[src/rtl/wb_regfile.sv]
// Writeback stage and architectural register file: selects the writeback data, commits it,
// serves two bypassed read ports and keeps last-write / write-count observability registers.
module wb_regfile #(
    parameter int DATA_W   = 32,
    parameter int ADDR_W   = 5,
    parameter int NUM_REGS = 32,
    parameter int CNT_W    = 32
) (
    input  logic              clk_i,
    input  logic              rst_i,
    input  logic [DATA_W-1:0] ALU_Res_i,
    input  logic [DATA_W-1:0] Read_Data_i,
    input  logic [ADDR_W-1:0] RdAddr_i,
    input  logic              MemToReg_i,
    input  logic              RegWrite_i,
    input  logic [ADDR_W-1:0] RsAddr_i,
    input  logic [ADDR_W-1:0] RtAddr_i,
    output logic [DATA_W-1:0] RsData_o,
    output logic [DATA_W-1:0] RtData_o,
    output logic [DATA_W-1:0] WbData_o,
    output logic [ADDR_W-1:0] WbLastAddr_o,
    output logic [DATA_W-1:0] WbLastData_o,
    output logic [CNT_W-1:0]  WbCount_o
);

    logic [DATA_W-1:0] regs [NUM_REGS];
    logic [DATA_W-1:0] wb_data;
    logic              we;
    logic [DATA_W-1:0] rs_data;
    logic [DATA_W-1:0] rt_data;
    logic [ADDR_W-1:0] last_addr;
    logic [DATA_W-1:0] last_data;
    logic [CNT_W-1:0]  wb_count;

    assign wb_data = MemToReg_i ? Read_Data_i : ALU_Res_i;

    // Gating with rst_i keeps the bypass path quiet while reset holds the file at zero.
    assign we = RegWrite_i && (RdAddr_i != '0) && rst_i;

    always_ff @(posedge clk_i or negedge rst_i) begin
        if (!rst_i) begin
            for (int i = 0; i < NUM_REGS; i++) begin
                regs[i] <= '0;
            end
        end else if (we) begin
            regs[RdAddr_i] <= wb_data;
        end
    end

    always_ff @(posedge clk_i or negedge rst_i) begin
        if (!rst_i) begin
            last_addr <= '0;
            last_data <= '0;
            wb_count  <= '0;
        end else if (we) begin
            last_addr <= RdAddr_i;
            last_data <= wb_data;
            wb_count  <= wb_count + CNT_W'(1);
        end
    end

    // Write-first bypass: a write presented this cycle is seen by the ID stage immediately.
    always_comb begin
        rs_data = '0;
        if (RsAddr_i == '0) begin
            rs_data = '0;
        end else if (we && (RsAddr_i == RdAddr_i)) begin
            rs_data = wb_data;
        end else begin
            rs_data = regs[RsAddr_i];
        end
    end

    always_comb begin
        rt_data = '0;
        if (RtAddr_i == '0) begin
            rt_data = '0;
        end else if (we && (RtAddr_i == RdAddr_i)) begin
            rt_data = wb_data;
        end else begin
            rt_data = regs[RtAddr_i];
        end
    end

    assign RsData_o     = rs_data;
    assign RtData_o     = rt_data;
    assign WbData_o     = wb_data;
    assign WbLastAddr_o = last_addr;
    assign WbLastData_o = last_data;
    assign WbCount_o    = wb_count;

endmodule

[config.mk]
export PLATFORM = ihp-sg13g2
export DESIGN_NAME = wb_regfile
export DESIGN_NICKNAME = d
export VERILOG_FILES = /design/src/rtl/wb_regfile.sv
export SDC_FILE = /design/constraint.sdc
export NUM_CORES = 2
export LEC_CHECK = 0
export BUFFER_PORTS_ARGS = -buffer_cell sg13g2_buf_2
export CAP_MARGIN = 20
export CELL_PAD_IN_SITES_DETAIL_PLACEMENT = 1
export CELL_PAD_IN_SITES_GLOBAL_PLACEMENT = 2
export CORE_UTILIZATION = 48
export CTS_BUF_LIST = sg13g2_buf_2
export DETAILED_ROUTE_END_ITERATION = 10
export GPL_TIMING_DRIVEN = 0
export PLACE_DENSITY = 0.95
export SYNTH_ARGS = -nofsm -noshare
export SYNTH_HDL_FRONTEND = slang
export SYNTH_SLANG_ARGS = --single-unit
[constraint.sdc]
create_clock -name clk_i -period 3.6 [get_ports clk_i]
set_input_delay 0.36 -clock clk_i [delete_from_list [all_inputs] [get_ports clk_i]]
set_output_delay 0.36 -clock clk_i [all_outputs]
set_load 0.01 [all_outputs]
[After elaboration in Yosys (flattened, before gate mapping)]
Index checks and enable logic that the tools add are counted.
Operators by class
  reductions and logical operators: 8
  div/mod/pow operators: 0
  add/sub/neg operators: 1
  equality and inequality tests: 2
  bitwise gates (word level): 3
  muxes and demuxes: 14
  shifts and indexed selects: 0
  order comparisons: 4
  $mul: 0
Operators with widths (number)
  1024-bit bitwise mux: 1
  32-bit binary-select mux with 5-bit select: 2
  32-bit two-way mux: 10
  32-bit demux with 5-bit select: 1
  32-bit by 1-bit adder with 32-bit output, second input constant: 1
  6-bit greater-or-equal comparator, second input constant: 3
  5-bit NOT with 6-bit output: 3
  5-bit == test: 2
  5-bit zero test: 2
  6-bit by 1-bit < comparator with 1-bit output, second input constant: 1
  1-bit logical AND: 5
  5-bit nonzero test: 1
Storage, ports and cells
  latch bits: 0
  output and inout bits: 165
  register bits: 1093
  RAM bits: 0
  word-level logic and storage cells: 67
  bits of input ports: 83
  memories kept: 0
  bits in read-only memories: 0

[Logic depth before layout (Yosys ltp)]
  depth in word-level cells: 6
  gate-level depth with buffers: 11
  depth with buffers taken out: 6

[Worst setup path after synthesis]
No wires, ideal clock.
  path kind: input port to output port
  from: input RtAddr_i[2]
  to: output RtData_o[11]
  path slack: 1.780 ns
  data required time: 3.240 ns
  data arrival time: 1.460 ns
  buffers on the path: 4
  stages: 8
  path through: buf_2 buf_8 buf_4 buf_4 mux4_1 mux2_1 a221oi_1 a21oi_1
On the way
  word-level cells in the longest chain between the ends: 6
  elaborated cells between the ends (all ways): 9
  those cells by class: eq/ne: 1; mux: 5; bitwise: 1; reduce/logical: 2
RTL lines
  start, declared: line 17  | input logic [ADDR_W-1:0] RtAddr_i,
  5-bit NOT with 6-bit output (implied by the code): line 81  | rt_data = regs[RtAddr_i];
  32-bit binary-select mux with 5-bit select: line 81
  32-bit two-way mux (implied by the code) (2 in a row): line 81
  32-bit two-way mux: line 78  | end else if (we && (RtAddr_i == RdAddr_i)) begin
  32-bit two-way mux (*): line 76  | if (RtAddr_i == '0) begin
  end, declared: line 19  | output logic [DATA_W-1:0] RtData_o,
Every way passes the cells marked *; elsewhere a longest branch is shown, timed or not. The select of a mux whose other input is x is not followed.

[Final worst setup path]
  from: input RtAddr_i[2]
  to: output RtData_o[27]
Same word-level chain as after synthesis.

==> impl_metrics.py <==
metrics = {
    "run_status": {
        "status": "complete, but fails checks",
        "violations": "fanout limit, setup timing",
    },
    "synthesis": {
        "synthCells": 5407,
        "yosysSeqAreaShare": 0.5022,
        "ys_ff_latch": 1061,
        "syn_area_um2": 103500,
        "yosysWarningCount": 1,
        "synth.area.top_cells": "dfrbpq_1 (50%), mux4_1 (16%), a21oi_1 (5.5%)",
        "netlist.top_cell.by_area": "dfrbpq_1",
        "synth.distinct_cells": 35,
        "synth.avg_cell_area_um2": 19.14,
        "yosys.area.top_type_share": 0.5022,
        "synth_nets": 5490,
    },
    "power_and_ir_drop": {
        "p_leak_nw": 6118,
        "power_density_nw_per_um2": 256.7,
        "p_int_w": 0.02236,
        "seqPwrFrac": 0.652,
        "p_clk_frac": 0.181,
        "p_switching_w": 0.007374,
        "ir_drop_uv": 4710,
        "comb_power_share": 0.168,
        "finalPower_w": 0.02974,
        "netSwitchingFraction": 0.2479,
    },
    "critical_path": {
        "reg2regPathDepth": 10,
        "critPathRequiredTime_ns": 3.24,
        "startpoint": "RtAddr_i[2]",
        "rrSetupSlack_ns": 1.59,
        "cp-end-kind": "primary output",
        "r2r-start": "WbCount_o[0]",
        "critPathMaxFanout": 8,
        "r2r_end": "WbCount_o[29]",
        "endpoint": "RtData_o[27]",
        "worstPathArrival_ns": 3.41,
        "critPathLaunchType": "input port",
        "crit_type": "in2out",
    },
    "sta": {
        "min_period_ns": 3.772,
        "hold_viol": 0,
        "setup_ws_ns": -0.1719,
        "worstMarginPinSlew_ns": 0.9529,
        "setup_viol": 16,
        "report.final.slew_viol_count": 0,
        "relSlewSlack": 0.6200,
        "fanout_violations": 1,
        "max_clock_freq_mhz": 265.1,
        "skew_ns": 0.03294,
        "hold_slack_ns": 0.09344,
        "post-route-period-util": 1.048,
    },
    "placement": {
        "place_hpwl_um": 348000,
        "place_inst": 6350,
        "numPortBuffers": 232,
        "place.gp.congestion": 0.6151,
    },
    "floorplanning": {
        "row_count": 122,
        "die_w_um": 499.4,
        "die_area_um2": 249400,
        "core_um2": 213800,
        "die_h_um": 499.4,
        "ios": 248,
        "initial_core_util": 0.4841,
        "taps": 0,
    },
    "global_route": {
        "grt_overflow": 0,
        "grt_pass1_vias": 53539,
        "antenna_found_initial": 6,
        "grt_start_max_net_pins": 17,
        "grt_pass1_wl_um": 564800,
        "grtUsageTotal": 0.2150,
    },
    "clock_tree": {
        "numCtsBuffers": 329,
        "cts_sinks": 1061,
        "htreeDepth": 6,
        "cts_buffer_depth": 4,
        "clock_latency_ns": 0.84,
        "cts.clk_slew.worst_paths_ns": 0.07,
        "cts-root-buf": "buf_2",
        "cts_tree": "done",
    },
    "finish": {
        "area_delta_synth_final_pct": 11.95,
        "layout.nets": 6838,
        "drive_gt1_frac": 0.1523,
        "fin_cells": 6880,
        "fin_util": 0.5419,
    },
    "route": {
        "first_iter_violations": 7557,
        "first_pass_iters": 5,
        "drc": 0,
        "routed_wl_um": 432600,
        "via_per_inst": 8.329,
        "wl_per_cell_um": 62.88,
        "vias": 57301,
        "antenna_left": 0,
    },
    "hold_path": {
        "hold_class": "in2async",
    },
    "flow_run": {
        "drv_cap": 0,
    },
}
## cells by family (layout without fill, tap and decap cells)
family                 after synthesis  in the layout  share of synthesized area
flip-flops                        1061           1061                     0.5022
buffers and inverters              668           2137                    0.05955
XOR/XNOR                            42             42                   0.005890
other                                0              4                          0
AND/OR/NAND/NOR                   1805           1805                     0.1377
AO/OA/AOI/OAI                     1308           1308                     0.1195
multiplexers                       523            523                     0.1752
## how the worst min path moves through the flow
stage,from,end,cells past startpoint
4_1_cts,Read_Data_i[3],regs[451],4
3_3_place_gp,WbCount_o[31],WbCount_o[31],1
2_1_floorplan,regs[917],regs[917],2
6_report,rst_i,regs[95],2
5_1_grt,ALU_Res_i[5],regs[453],5
3_5_place_dp,WbCount_o[31],WbCount_o[31],1
## stage by stage
step / setup TNS, ns / area (um2) / setup WS (ns)
6_report: -0.6871 / 115900 / -0.1719
5_1_grt: -0.2298 / 115900 / -0.07160
4_1_cts: 0 / 115600 / 0.003967
3_5_place_dp: -42.16 / 110800 / -0.9462
3_3_place_gp: - / 105600 / -11.33
2_1_floorplan: 0 / 103500 / 1.780
## sequential cells by signal (all words and copies together) (netlist names)
| name | cells |
|---|---|
| WbLastData_o | 32 |
| regs | 992 |
| WbLastAddr_o | 5 |
| WbCount_o | 32 |
## cell usage after synthesis
cell type / count
dfrbpq_1: 1061
nor2_1: 773
a21oi_1: 624
nand2_1: 571
o21ai_1: 560
mux4_1: 433
buf_2: 299
buf_1: 227
nand2b_1: 130
nand3_1: 104
mux2_1: 90
buf_4: 85
a221oi_1: 75
nand4_1: 54
nor2b_1: 52
a22oi_1: 47
nor4_1: 45
inv_1: 43
xnor2_1: 33
nor3_1: 28
buf_8: 12
and2_1: 11
xor2_1: 9
and3_1: 8
or2_1: 8
and4_1: 5
nand3b_1: 5
or3_1: 5
nor4_2: 3
a21o_1: 2
buf_16: 1
inv_2: 1
nand2_2: 1
nor2_2: 1
nor3_2: 1
## layout make-up
| class | count | area [um2] |
|---|---|---|
| diodes | 4 | 21.77 |
| plain buffers | 624 | 5922 |
| clock buffers | 337 | 3057 |
| clock inverters | 115 | 647.7 |
| fillers | 13729 | 97960 |
| inverters | 44 | 243.1 |
| multi-input cells | 3678 | 45400 |
| flip-flops and latches | 1061 | 51980 |
| repair buffers | 1017 | 8602 |
## power groups by stage
stage                     registers, W  logic (W)  clock network (W)
after floorplan                 0.0192    0.00275                  0
after global placement          0.0203    0.00423                  0
after detailed placement        0.0195    0.00467                  0
after CTS                       0.0193    0.00475            0.00504
after global routing            0.0195    0.00515            0.00560
final                           0.0194    0.00498            0.00538
## layer usage
| layer | up-vias | track usage | routed length (um) |
|---|---|---|---|
| Metal2 | 28243 | 0.4451 | 166900 |
| Metal5 | - | 0.01656 | 13250 |
| Metal1 | 23330 | - | - |
| Metal4 | 669 | 0.07324 | 66830 |
| Metal3 | 5059 | 0.3388 | 185700 |
## what timing repair did
item	4_1_cts	5_1_grt
setup endpoints to repair	64	29
hold buffers	60	15
pin swaps	1	2
hold endpoints to repair	143	38
setup buffers	0	1
gates resized for setup	51	13
## critical path: stages
cell and delay, ns:
buf_2 0.14, buf_8 0.14, buf_8 0.11, buf_2 0.29, buf_4 0.25, buf_2 0.35
buf_2 0.20, buf_2 0.25, a221oi_1 0.24, a221oi_1 0.47, a221oi_1 0.20, a22oi_1 0.24
buf_2 0.16
## layout by cell type (no fill, tap or decap), drive strengths merged
cell	instances
antennanp	4
nand2	572
and4	5
o21ai	560
mux2	90
xor2	9
buf	1903
nand4	54
inv	159
nand3	104
a221oi	75
xnor2	33
or3	5
nor2	774
nor2b	52
nand2b	130
nor4	48
and2	11
dlygate4sd3	75
and3	8
mux4	433
nand3b	5
a22oi	47
a21oi	624
dfrbpq	1061
or2	8
a21o	2
nor3	29
Power figures use the tool's default switching activity.
